### src/rtl/zero_det_arbiter.sv
// rtl/zero_det_arbiter.sv - round-robin arbiter feeding two requesters' words into a shared serial zero detector
// Serializes the granted word LSB-first and counts zero bits, excluding the first bit of each word.
module zero_det_arbiter #(
   parameter int WIDTH = 8,
   parameter int CW    = 4
) (
   input  logic             clk,
   input  logic             reset,
   input  logic             req0,
   input  logic [WIDTH-1:0] data0,
   input  logic             req1,
   input  logic [WIDTH-1:0] data1,
   output logic             gnt0,
   output logic             gnt1,
   output logic             busy,
   output logic             x_ser,
   output logic             done,
   output logic             done_id,
   output logic [CW-1:0]    zero_cnt
);

   localparam int IW = (WIDTH > 1) ? $clog2(WIDTH) : 1;
   localparam logic [IW-1:0] LAST_IDX = IW'(WIDTH - 1);

   typedef enum logic [1:0] {IDLE, SHIFT, DONE} state_t;

   state_t           state, state_n;
   logic [WIDTH-1:0] shreg, shreg_n;
   logic [IW-1:0]    idx, idx_n;
   logic [CW-1:0]    acc, acc_n;
   logic             owner, owner_n;
   logic             last, last_n;
   logic             gnt0_n, gnt1_n, busy_n, done_n, done_id_n;
   logic [CW-1:0]    zero_cnt_n;
   logic             pick;
   logic             hit;

   // x_ser comes straight off the shift register flop
   assign x_ser = shreg[0];

   // Contention goes to whoever was not served last; last resets to 1 so requester 0 wins first
   assign pick = (req0 && req1) ? ~last : req1;
   assign hit  = ~shreg[0] && (idx != '0);

   always_ff @(posedge clk or negedge reset) begin
      if (!reset) begin
         state    <= IDLE;
         shreg    <= '0;
         idx      <= '0;
         acc      <= '0;
         owner    <= 1'b0;
         last     <= 1'b1;
         gnt0     <= 1'b0;
         gnt1     <= 1'b0;
         busy     <= 1'b0;
         done     <= 1'b0;
         done_id  <= 1'b0;
         zero_cnt <= '0;
      end else begin
         state    <= state_n;
         shreg    <= shreg_n;
         idx      <= idx_n;
         acc      <= acc_n;
         owner    <= owner_n;
         last     <= last_n;
         gnt0     <= gnt0_n;
         gnt1     <= gnt1_n;
         busy     <= busy_n;
         done     <= done_n;
         done_id  <= done_id_n;
         zero_cnt <= zero_cnt_n;
      end
   end

   always_comb begin
      state_n    = state;
      shreg_n    = shreg;
      idx_n      = idx;
      acc_n      = acc;
      owner_n    = owner;
      last_n     = last;
      gnt0_n     = 1'b0;
      gnt1_n     = 1'b0;
      busy_n     = 1'b0;
      done_n     = 1'b0;
      done_id_n  = done_id;
      zero_cnt_n = zero_cnt;
      case (state)
         IDLE: begin
            if (req0 || req1) begin
               shreg_n = pick ? data1 : data0;
               idx_n   = '0;
               acc_n   = '0;
               owner_n = pick;
               last_n  = pick;
               gnt0_n  = ~pick;
               gnt1_n  = pick;
               busy_n  = 1'b1;
               state_n = SHIFT;
            end
         end
         SHIFT: begin
            busy_n  = 1'b1;
            acc_n   = acc + CW'(hit);
            shreg_n = shreg >> 1;
            idx_n   = idx + 1'b1;
            if (idx == LAST_IDX) begin
               zero_cnt_n = acc + CW'(hit);
               done_id_n  = owner;
               done_n     = 1'b1;
               state_n    = DONE;
            end
         end
         DONE: begin
            state_n = IDLE;
         end
         default: begin
            state_n = IDLE;
         end
      endcase
   end

endmodule
### config.mk
export PLATFORM = asap7
export DESIGN_NAME = zero_det_arbiter
export DESIGN_NICKNAME = d
export VERILOG_FILES = /design/src/rtl/zero_det_arbiter.sv
export SDC_FILE = /design/constraint.sdc
export NUM_CORES = 1
export LEC_CHECK = 0
export BUFFER_PORTS_ARGS = -buffer_cell BUFx2_ASAP7_75t_R
export CORE_AREA = 3 3 11.6 11.8
export CORNER = BC
export CTS_BUF_LIST = BUFx16f_ASAP7_75t_R
export CTS_CLUSTER_DIAMETER = 25
export DETAILED_ROUTE_END_ITERATION = 12
export DIE_AREA = 0 0 14.6 14.8
export PLACE_DENSITY_LB_ADDON = 0.12
export SLEW_MARGIN = 15
export SYNTH_ARGS = -nofsm -noshare
export SYNTH_HDL_FRONTEND = slang
export SYNTH_SLANG_ARGS = --single-unit
### constraint.sdc
# times in ps, capacitances in fF
create_clock -name clk -period 460 [get_ports clk]
set_clock_uncertainty 10 [all_clocks]
set_input_delay 23 -clock clk [delete_from_list [all_inputs] [get_ports clk]]
set_output_delay 23 -clock clk [all_outputs]
set_load 5 [all_outputs]
; Yosys cells after proc, flatten, opt, wreduce, memory -nomap -nowiden
; Index checks and enable logic that the tools add are counted.
[word_totals]
regBits = 28
in_bits = 20
output_inout_bits = 10
[classes]
addsub = 2
eq_ne = 4
muxes = 19
bitwise = 3
reduce_logical = 10
[op_table]
columns = cell, n
row1 = 8-bit two-way mux, 2
row2 = 8-bit case mux with 2 select lines, 1
row3 = 1-bit two-way mux, 8
row4 = 4-bit case mux with 2 select lines, 1
row5 = 2-bit AND reduction, 4
row6 = 3-bit case mux with 2 select lines, 1
row7 = 4-bit by 1-bit adder with 4-bit output, 1
row8 = 2-bit two-way mux, 2
row9 = 4-bit two-way mux, 1
row10 = "2-bit != test, second input constant", 2
row11 = 2-bit case mux with 2 select lines, 1
row12 = "3-bit by 1-bit adder with 3-bit output, second input constant", 1
row13 = "3-bit == test, second input constant", 1
row14 = 3-bit two-way mux, 1
row15 = 1-bit inverter, 3
row16 = 3-bit nonzero test, 1
row17 = "2-bit by 1-bit == test with 1-bit output, second input constant", 1
row18 = 1-bit logical AND, 2
row19 = 2-bit zero test, 1
row20 = 1-bit case mux with 2 select lines, 1
row21 = 2-bit nonzero test, 1
row22 = 1-bit logical OR, 1

; Longest topological paths before layout
; Gate-level depths: netlist of the first run.
[logic_depth]
depth_word = 5
depth_mapped = 6

; Least setup slack after synthesis of the first run
; No wires, ideal clock.
[synth_timing]
kind = reg2reg
startpoint = register idx[1]
endpoint = register zero_cnt[3]
setup_ps = 14.6
t_arrival_ps = 157.5
slack_ps = 277.8
stages_incl_launch_ff = 5
n_path_buf = 0
synth_period_minus_slack_ps = 182.2
cell_sequence = DFFASRHQNx1 > AND3x1 > OR5x1 > XOR2x2 > OA21x2
[synth_between]
elab_chain_cells = 3
elab_cells_between_ends = 5
classes_between = 1 x add/sub / 1 x eq/ne / 3 x reduce/logical
[synth_lines]
columns = item, line_no
row1 = "start, declared", 29  ; logic [IW-1:0] idx, idx_n;
row2 = "start signal, assigned", 62  ; idx <= idx_n;
row3 = 3-bit nonzero test, 43  ; assign hit = ~shreg[0] && (idx != '0);
row4 = 1-bit logical AND, 43
row5 = 4-bit by 1-bit adder with 4-bit output, 108  ; zero_cnt_n = acc + CW'(hit);
row6 = "end signal, assigned", 71  ; zero_cnt <= zero_cnt_n;
row7 = "end, declared", 19  ; output logic [CW-1:0] zero_cnt
; Several ways; a longest one is shown, not always the timed one.
; A chain may end at the register's enable or synchronous reset.

; Final worst setup path of the first run
[layout_timing]
startpoint = register state[1]
endpoint = register shreg[5]
[layout_between]
elab_chain_cells = 3
elab_cells_between_ends = 6
classes_between = 2 x eq/ne / 1 x mux / 3 x reduce/logical
[layout_lines]
columns = item, line_no
row1 = "start, declared", 27  ; state_t state, state_n;
row2 = "start signal, assigned", 60  ; state <= state_n;
row3 = 2-bit by 1-bit == test with 1-bit output or 2-bit zero test (tied branches), 88  ; case (state)
row4 = 2-bit nonzero test (no line) or 2-bit != test (tied branches), -
row5 = 2-bit AND reduction (no line), -
row6 = "end signal, assigned", 61  ; shreg <= shreg_n;
row7 = "end, declared", 28  ; logic [WIDTH-1:0] shreg, shreg_n;
; Several ways; a longest one is shown, not always the timed one.

==> run metrics, run 1 <==
Synth cell types 28; Ant. Diodes 0; crit start category register; worst skew pair latency 30 ps; Global Route Usage Sum 2.704%; final setup fails 0; Vias 1,471; cell taking the most area after synthesis DFFASRHQNx1; CP Class reg -> reg; Slew headroom 68.11%; Max-Cap Viols 0; number of remaining DRC errors 0; hold buffer count at CTS 1; R2R depth 5; top cells by area, synth DFFASRHQNx1 49%, AO21x1 6.1%, OAI22x1 5.4%; Flop pwr share 36.3%; Critical path origin state[1]$_DFFE_PN0P_; r2r setup slk 245 ps; P_leak 0.01172 uW; Worst path slowest cell DFFASRHQNx1; number of global-route vias before repair 1,382; Comb pwr share 45.7%; H-tree depth 1; clock share of power 18.0%; HP Class in -> reg; Critical Path End shreg[5]$_DFFE_PN0P_; wire per inst 1.804 um; reg2reg end shreg[5]$_DFFE_PN0P_; count leader, synth DFFASRHQNx1; critical path cell sequence OA211x2 > AOI21x1 > INVx5 > OAI22x1 > AO21x2; Top Ports 30; first-pass GRT wire length 738 um; Sink Count 28; drt pass-1 iters 2; CTS tree done; CTS root buffer BUFx16f; clock slew seen by the registers of the worst setup and hold paths 11 ps; kind of cell adding the most delay to the critical path compound AO/OA/AOI/OAI gates; DRT antenna net count 0; worst path buffer plus inverter count 1; crit-path max cell delay 61 ps; Sw Share 39.16%; maximum VDD drop 0.003132 V; Initial Utilization 30.20%; Worst Hold Slack 8.147 ps; sw power 206.5 uW; TNS Setup 0 ps; Clock Path Buffers 2; flops & latches, synth 28; area grow syn2layout 25.22%; nature of the critical path endpoint register; CP required 466 ps; Levels on crit path 5; Die Wd 14.60 um; fin crit period 215.2 ps; post-synth design cell area 21.56 um2; TritonCTS Buffers 3; crit path max fanout 12; total number of yosys warnings 1; status finished clean; top-area cell type share of the netlist area 49.22%; row count 31; Nets 219; core area 71.41 um2; GPL Wtd Cong 0.5199; Avg Cell Area, Syn 0.1498 um2; Crit path arrival time 221 ps; Final Hold Vio Count 0; Die Span Y 14.80 um; fraction of registers with async set/reset 100.0%; Post-Syn Instances 144; layout cell share with drive strength beyond 1 33.33%; hpwl dp 378.1 um; worst r2r src state[1]$_DFFE_PN0P_; vias per inst 5.658; RSZ-0062 raised after global routing no; Initial DRC Count 32; post-cts resize count 0; Max Slew Vio Count 0; Die Area 216.1 um2; drt total wl 469 um; sequential-to-total area share from yosys stat 49.22%; pin slew with the least headroom to its limit 102.1 ps; Power Internal 320.8 uW; I/O Buffers 29; Post-CTS Setup Bufs 0; fmax 4647 MHz; largest net degree at the start of global routing 29; Synth top cells by count 28 x DFFASRHQNx1, 21 x INVx1, 15 x AO21x1; ys flop type DFFASRHQNx1; gr ovfl total 0; fin crit share 46.78%; total power per unit cell area 19,530 mW/mm2
-- routing by layer --
layer	track usage (%)	routed length (um)	up-vias
M1	-	-	574
M6	0	0	0
M4	2.303	74	13
M5	0.9038	12	0
M7	0	0	-
M3	4.579	196	71
M2	5.581	186	813
-- area by class of cell --
class	count	area (um2)
Clock buffer	3	0.9623
Clock inverter	1	0.07290
Fill cell	377	44.41
Inverter	22	1.021
Multi-Input combinational cell	86	9.113
Sequential cell	28	10.61
Tap cell	62	1.808
Tie cell	28	1.225
Timing Repair Buffer	30	2.187
-- stage by stage --
| step | total power [uW] | std cells | worst slack, ps | cell area, um2 | util, % |
|---|---|---|---|---|---|
| 3_5_place_dp | 436.7 | 255 | 247.5 | 25.89 | 36.26 |
| 3_3_place_gp | 435.9 | 255 | 251.2 | 25.89 | 36.26 |
| 4_1_cts | 532.4 | 260 | 245.2 | 27.00 | 37.81 |
| 6_report | 527.3 | 260 | 244.8 | 27.00 | 37.81 |
| 5_1_grt | 548.7 | 260 | 238.2 | 27.00 | 37.81 |
| 2_1_floorplan | 407.7 | 171 | 277.8 | 22.74 | - |
-- worst reg2reg max path: stages, from the launching register on --
cell and delay [ps]:
DFFASRHQNx1 61, OA211x2 52, AOI21x1 30, INVx5 17, OAI22x1 15, AO21x2 16
-- flip-flops by register name, summed over array words and instances, names as in the netlist, 2 cells and up --
register / flops
acc: 4
idx: 3
shreg: 8
state: 2
zero_cnt: 4
-- cell families (layout without fill, tap and decap cells) --
family                 count (synthesis)  count (layout)  share of synthesized area [%]
flip-flops                            28              28                          49.22
XOR/XNOR                               3               3                          2.231
AND/OR/NAND/NOR                       29              29                          12.44
AO/OA/AOI/OAI                         54              54                          27.59
other                                  1              28                         0.2028
buffers and inverters                 29              56                          8.316
-- power groups by stage --
stage / Sequential, uW / Clock [uW] / Combinational, uW
floorplan: 179 / 0 / 229
global placement: 193 / 0 / 243
detailed placement: 193 / 0 / 244
CTS: 192 / 96.3 / 245
global route: 195 / 99.0 / 255
finish: 191 / 95.1 / 241
-- placed cells by master, fill, tap and decap left out, types with 2 or more instances in the layout --
cell / Yosys / final
NAND2x1: 8 / 8
AO21x1: 15 / 15
OA211x2: 9 / 9
BUFx2: 3 / 30
BUFx16f: 0 / 3
AND2x2: 4 / 4
OA21x2: 7 / 7
XNOR2x2: 2 / 2
DFFASRHQNx1: 28 / 28
AO21x2: 7 / 7
OR3x1: 3 / 3
INVx1: 21 / 21
OAI22x1: 8 / 8
AND3x1: 6 / 6
NOR2x1: 2 / 2
TIEHIx1: 1 / 28
OAI21x1: 5 / 5
OR4x1: 2 / 2
-- worst min path at each step --
stage                                       start                      end  slack, ps  depth (start not counted)
after floorplan                             reset         last$_DFFE_PN1P_        -13                          0
after CTS                                    req1         last$_DFFE_PN1P_          7                          3
after global placement    zero_cnt[0]$_DFFE_PN0P_  zero_cnt[0]$_DFFE_PN0P_         28                          1
after detailed placement  zero_cnt[0]$_DFFE_PN0P_  zero_cnt[0]$_DFFE_PN0P_         28                          1
final                                        req0         last$_DFFE_PN1P_          8                          3
after global routing                     data0[7]     shreg[7]$_DFFE_PN0P_          7                          3
Power figures use the tool's default switching activity.
==> inputs of run 2 (changes only) <==
ABC_AREA = 1   (was unset)
CORE_AREA = 3 3 11.8 12   (was 3 3 11.6 11.8)
DIE_AREA = 0 0 14.8 15   (was 0 0 14.6 14.8)
clock period = 195 ps   (was 460 ps; I/O delays follow)
==> run 2 against run 1 <==
Highest routed layer unchanged. Synthesized cell count rose by 8.3%. Die area up 2.7%. Sequential power grew 120%. Fmax increased by 16%. Global-route usage about the same. Total power rose to 2.5 times the previous value. Clock power up 140%. Final area is 12% higher. Largest cell class unchanged. Critical path type unchanged. Non-clock buffer count is 33 higher. Worst hold slack worse by 8.0 ps. Sequential share of layout area is 4.4 points lower. Area after synthesis is 4.9% higher.
==> run metrics, run 2 <==
Vias 1,591; Clock Path Buffers 2; row count 32; total power 1321 uW; Crit path arrival time 190 ps; most common cell after layout, fill and taps aside BUFx2; reg2reg end shreg[7]$_DFFE_PN0P_; Post-Syn Instances 156; Initial Utilization 29.92%; Sink Count 28; Nets 265; Die Wd 14.80 um; most frequent cells in the layout 58 x BUFx2, 29 x INVx1, 28 x DFFASRHQNx1, 28 x TIEHIx1, 16 x AOI21x1; Synth cell types 27; number of remaining DRC errors 0; TNS Setup 0 ps; post-synth design cell area 22.61 um2; post-cts resize count 0; number of global-route vias before repair 1,562; worst skew pair latency 31 ps; CTS root buffer BUFx16f; Max-Cap Viols 0; nature of the critical path endpoint register; Hold Startpoint req0; RSZ-0062 raised after global routing no; R2R depth 6; I/O Buffers 29; final setup fails 0; crit path max fanout 12; DRT antenna net count 0; H-tree depth 1; first-pass GRT wire length 764 um; Max Slew Vio Count 0; total power per unit cell area 43,510 mW/mm2; vias per inst 5.166; Reg with most FFs shreg; CTS tree done; gr ovfl total 0; Die Span Y 15 um; CP required 201 ps; CP Class reg -> reg; fin crit share 94.76%; Hold Crit Endpoint state[0]$_DFFE_PN0P_; wire per inst 1.549 um; fraction of registers with async set/reset 100.0%; Final Hold Vio Count 0; Die Area 222.0 um2; TritonCTS Buffers 3; HP Class in -> reg; clock slew seen by the registers of the worst setup and hold paths 15 ps; fmax 5412 MHz; crit start category register; worst r2r src state[0]$_DFFE_PN0P_; fin crit period 184.8 ps; largest net degree at the start of global routing 19; Avg Cell Area, Syn 0.1450 um2; drt total wl 477 um; ys flop type DFFASRHQNx1; pin slew with the least headroom to its limit 68.67 ps; sequential-to-total area share from yosys stat 46.94%; hpwl dp 380.4 um; drt pass-1 iters 2; max FFs per register 8; Initial DRC Count 32; total number of yosys warnings 1; Slew headroom 78.54%; hold path depth 4; maximum VDD drop 0.007137 V; Global Route Usage Sum 2.695%; top cells by area, synth DFFASRHQNx1 47%, AOI21x1 8.3%, OAI21x1 6.7%; status finished clean; flops & latches, synth 28; Ant. Diodes 0; layout cell share with drive strength beyond 1 35.25%; top-area cell type share of the netlist area 46.94%; r2r setup slk 10 ps; fillcell total 430; area grow syn2layout 34.30%; Largest regs shreg: 8 flops, acc: 4 flops, zero_cnt: 4 flops; count leader, synth INVx1; Top Ports 30; GPL Wtd Cong 0.5069; Synth top cells by count 29 x INVx1, 28 x DFFASRHQNx1, 16 x AOI21x1; P_leak 0.01408 uW; cell taking the most area after synthesis DFFASRHQNx1; core area 75.58 um2
-- run 2: changes by cell type in the layout (fill, tap and decap cells not counted), moves of 5 or more --
cell / previous run / this run
AO21x1: 15 / 8
AO21x2: 7 / 1
AOI21x1: 1 / 16
BUFx2: 30 / 58
BUFx3: 0 / 5
INVx1: 21 / 29
NOR2x1: 2 / 12
OA211x2: 9 / 0
OA21x2: 7 / 1
OAI21x1: 5 / 13
OAI22x1: 8 / 2
-- run 2: timing repair --
action	in CTS	in global routing
hold endpoints to repair	27	1
hold buffers	28	1
setup buffers	0	0
-- run 2: how the worst max path moves through the flow --
stage | cells after the start | end | startpoint
2_1_floorplan | 8 | shreg[0]$_DFFE_PN0P_ | state[1]$_DFFE_PN0P_
3_3_place_gp | 4 | idx[2]$_DFFE_PN0P_ | idx[0]$_DFFE_PN0P_
3_5_place_dp | 4 | idx[2]$_DFFE_PN0P_ | idx[0]$_DFFE_PN0P_
4_1_cts | 6 | shreg[7]$_DFFE_PN0P_ | state[0]$_DFFE_PN0P_
5_1_grt | 6 | shreg[7]$_DFFE_PN0P_ | state[0]$_DFFE_PN0P_
6_report | 6 | shreg[7]$_DFFE_PN0P_ | state[0]$_DFFE_PN0P_
-- run 2: layer usage --
metal	global-route usage, %	vias to the layer above	wire length, um
M1	-	635	-
M2	4.959	892	172
M3	5.240	48	221
M4	1.959	16	56
M5	1.052	0	27
M6	0	0	0
M7	0	-	0
-- run 2: power by group --
part,total (uW),switching (uW),internal (uW),leakage [uW]
clock network,224,80.8,143,0.00103
logic,671,398,273,0.00988
registers,426,74.8,351,0.00318
-- run 2: layout make-up --
class | count | area, um2 | area share [%]
clock buffer | 3 | 0.9623 | 3.169
clock inverter | 1 | 0.07290 | 0.2400
inverter | 33 | 1.545 | 5.089
multi-input combinational | 88 | 9.419 | 31.01
sequential | 28 | 10.61 | 34.95
tap | 64 | 1.866 | 6.145
tie | 28 | 1.225 | 4.033
timing repair buffer | 63 | 4.666 | 15.36
-- run 2: logic make-up (layout without fill, tap and decap cells) --
family,after synthesis,in the layout,share of synthesized area (%)
AO/OA/AOI/OAI,43,43,21.34
XOR/XNOR,2,2,1.418
buffers and inverters,39,100,11.22
flip-flops,28,28,46.94
other,1,28,0.1934
AND/OR/NAND/NOR,43,43,18.89
-- run 2: metrics by stage --
stage	area, um2	instances	utilization, %	hold slack [ps]	setup WS (ps)
2_1_floorplan	23.79	183	-	-26.04	29.02
3_3_place_gp	27.22	275	36.01	10.68	25.43
3_5_place_dp	27.22	275	36.01	10.82	23.36
4_1_cts	30.30	307	40.08	1.723	13.93
5_1_grt	30.37	308	40.18	2.339	4.672
6_report	30.37	308	40.18	0.1555	10.22
-- run 2: worst max-delay path, stage by stage, from the launching register on --
cell and delay (ps):
DFFASRHQNx1 57, NAND2x2 14, AO21x2 22, AND2x4 25
INVx2 12, OAI22x1 12, BUFx2 15
==> inputs of run 3 (changes only) <==
CTS_BUF_LIST = BUFx4_ASAP7_75t_R   (was BUFx16f_ASAP7_75t_R)
==> run 3 against run 2 <==
The run now ends with negative hold slack unresolved. Register-to-register slack improved by 4 ps. Largest power group unchanged. Wire length rose by 1.7%. Global-route usage increased by 0.065 points. Clock power decreased by 51%. Highest routed layer unchanged.
==> run metrics, run 3 (synthesis results as in run 2) <==
status finished with violations; failing checks negative hold slack; worst skew pair latency 44 ps; CP required 216 ps; fin crit share 92.95%; final non-filler cell total 320; worst slack at placement 23.36 ps; Final Hold Vio Count 1; placed cells 275; Max-Cap Viols 0; Final WS setup 13.74 ps; DRT antenna net count 0; crit start category register; Post-CTS Setup Bufs 0; Critical path origin state[0]$_DFFE_PN0P_; M3 wire len 233 um; Die Area 222.0 um2; multi-input logic area 9.419 um2; final setup fails 0; final design area excluding fillers 30.59 um2; Top Ports 30; H-tree depth 1; worst r2r src state[0]$_DFFE_PN0P_; Sink Count 28; Post-DP Area 27.22 um2; nature of the critical path endpoint register; WL M2 162 um; most frequent cells in the layout 70 x BUFx2, 29 x INVx1, 28 x DFFASRHQNx1, 28 x TIEHIx1, 16 x AOI21x1; R2R depth 6; layout cell share with drive strength beyond 1 38.28%; Seq. cell area 10.61 um2; Vias 1,616; Die Span Y 15 um; drt pass-1 iters 2; largest net degree at the start of global routing 20; most common cell after layout, fill and taps aside BUFx2; first-pass GRT wire length 780 um; CTS root buffer BUFx4; r2r setup slk 14 ps; Nets 277; Slew headroom 78.32%; GPL Wtd Cong 0.5069; Global Route Usage Sum 2.759%; Max Slew Vio Count 0; row count 32; Ant. Diodes 0; wire per inst 1.516 um; Initial DRC Count 31; hold buffer count at CTS 41; utilization after layout 40.47%; I/O Buffers 29; Largest regs shreg: 8 flops, acc: 4 flops, zero_cnt: 4 flops; post-cts resize count 0; number of remaining DRC errors 0; fmax 5517 MHz; Clock Path Buffers 2; vias per inst 5.050; crit path max fanout 12; Reg with most FFs shreg; area grow syn2layout 35.26%; Worst Hold Slack -0.5411 ps; Critical Path End shreg[7]$_DFFE_PN0P_; gr ovfl total 0; TNS Setup 0 ps; RSZ-0062 raised after global routing no; CTS tree done; M4 WL 60 um; Die Wd 14.80 um; fin crit period 181.3 ps; clock slew seen by the registers of the worst setup and hold paths 26 ps; P_leak 0.01388 uW; TritonCTS Buffers 3; hold path depth 6; core area 75.58 um2; Crit path arrival time 202 ps; number of global-route vias before repair 1,630; fillcell total 441; CP Class reg -> reg; total power per unit cell area 41,050 mW/mm2; drt total wl 485 um; maximum VDD drop 0.006595 V; max FFs per register 8; pin slew with the least headroom to its limit 69.38 ps; HP Class in -> reg; Initial Utilization 29.92%; reg2reg end shreg[7]$_DFFE_PN0P_; hpwl dp 380.4 um
run 3: cell type report:
class | instances | share of cell area, %
multi-input cells | 88 | 30.79
clock inverters | 1 | 0.2383
flip-flops and latches | 28 | 34.70
repair buffers | 75 | 18.11
well taps | 64 | 6.101
clock buffers | 3 | 1.001
inverters | 33 | 5.052
tie cells | 28 | 4.004
run 3: power by group:
part           switching, uW  internal [uW]
Sequential              74.8            349
Combinational            411            311
Clock                   70.0           40.3
Total                    556            700
run 3: how the worst min path moves through the flow:
stage,from,end,slack [ps]
global placement,reset,zero_cnt[0]$_DFFE_PN0P_,11
floorplan,reset,last$_DFFE_PN1P_,-26
global route,data0[5],shreg[5]$_DFFE_PN0P_,0.3
detailed placement,reset,zero_cnt[0]$_DFFE_PN0P_,11
CTS,req1,idx[1]$_DFFE_PN0P_,0.7
finish,data0[5],shreg[5]$_DFFE_PN0P_,-0.5
run 3: per-layer routing:
layer | vias to the layer above | share of wire, % | global-route usage [%]
M1 | 659 | - | -
M2 | 890 | 33 | 4.865
M3 | 51 | 48 | 5.453
M4 | 16 | 12 | 1.959
M5 | 0 | 6.0 | 1.248
M6 | 0 | 0 | 0
M7 | - | 0 | 0
run 3: through the flow:
step,power [uW],hold slack (ps)
after global routing,1313,0.3345
after floorplan,1020,-26.04
after CTS,1272,0.6612
final,1256,-0.5411
after detailed placement,1093,10.82
after global placement,1093,10.68
run 3: worst max-delay path: stages (launching register included):
cell         delay (ps)
DFFASRHQNx1          60
NAND2x2              14
AO21x2               19
AND2x4               24
INVx2                12
OAI22x1              12
BUFx2                15
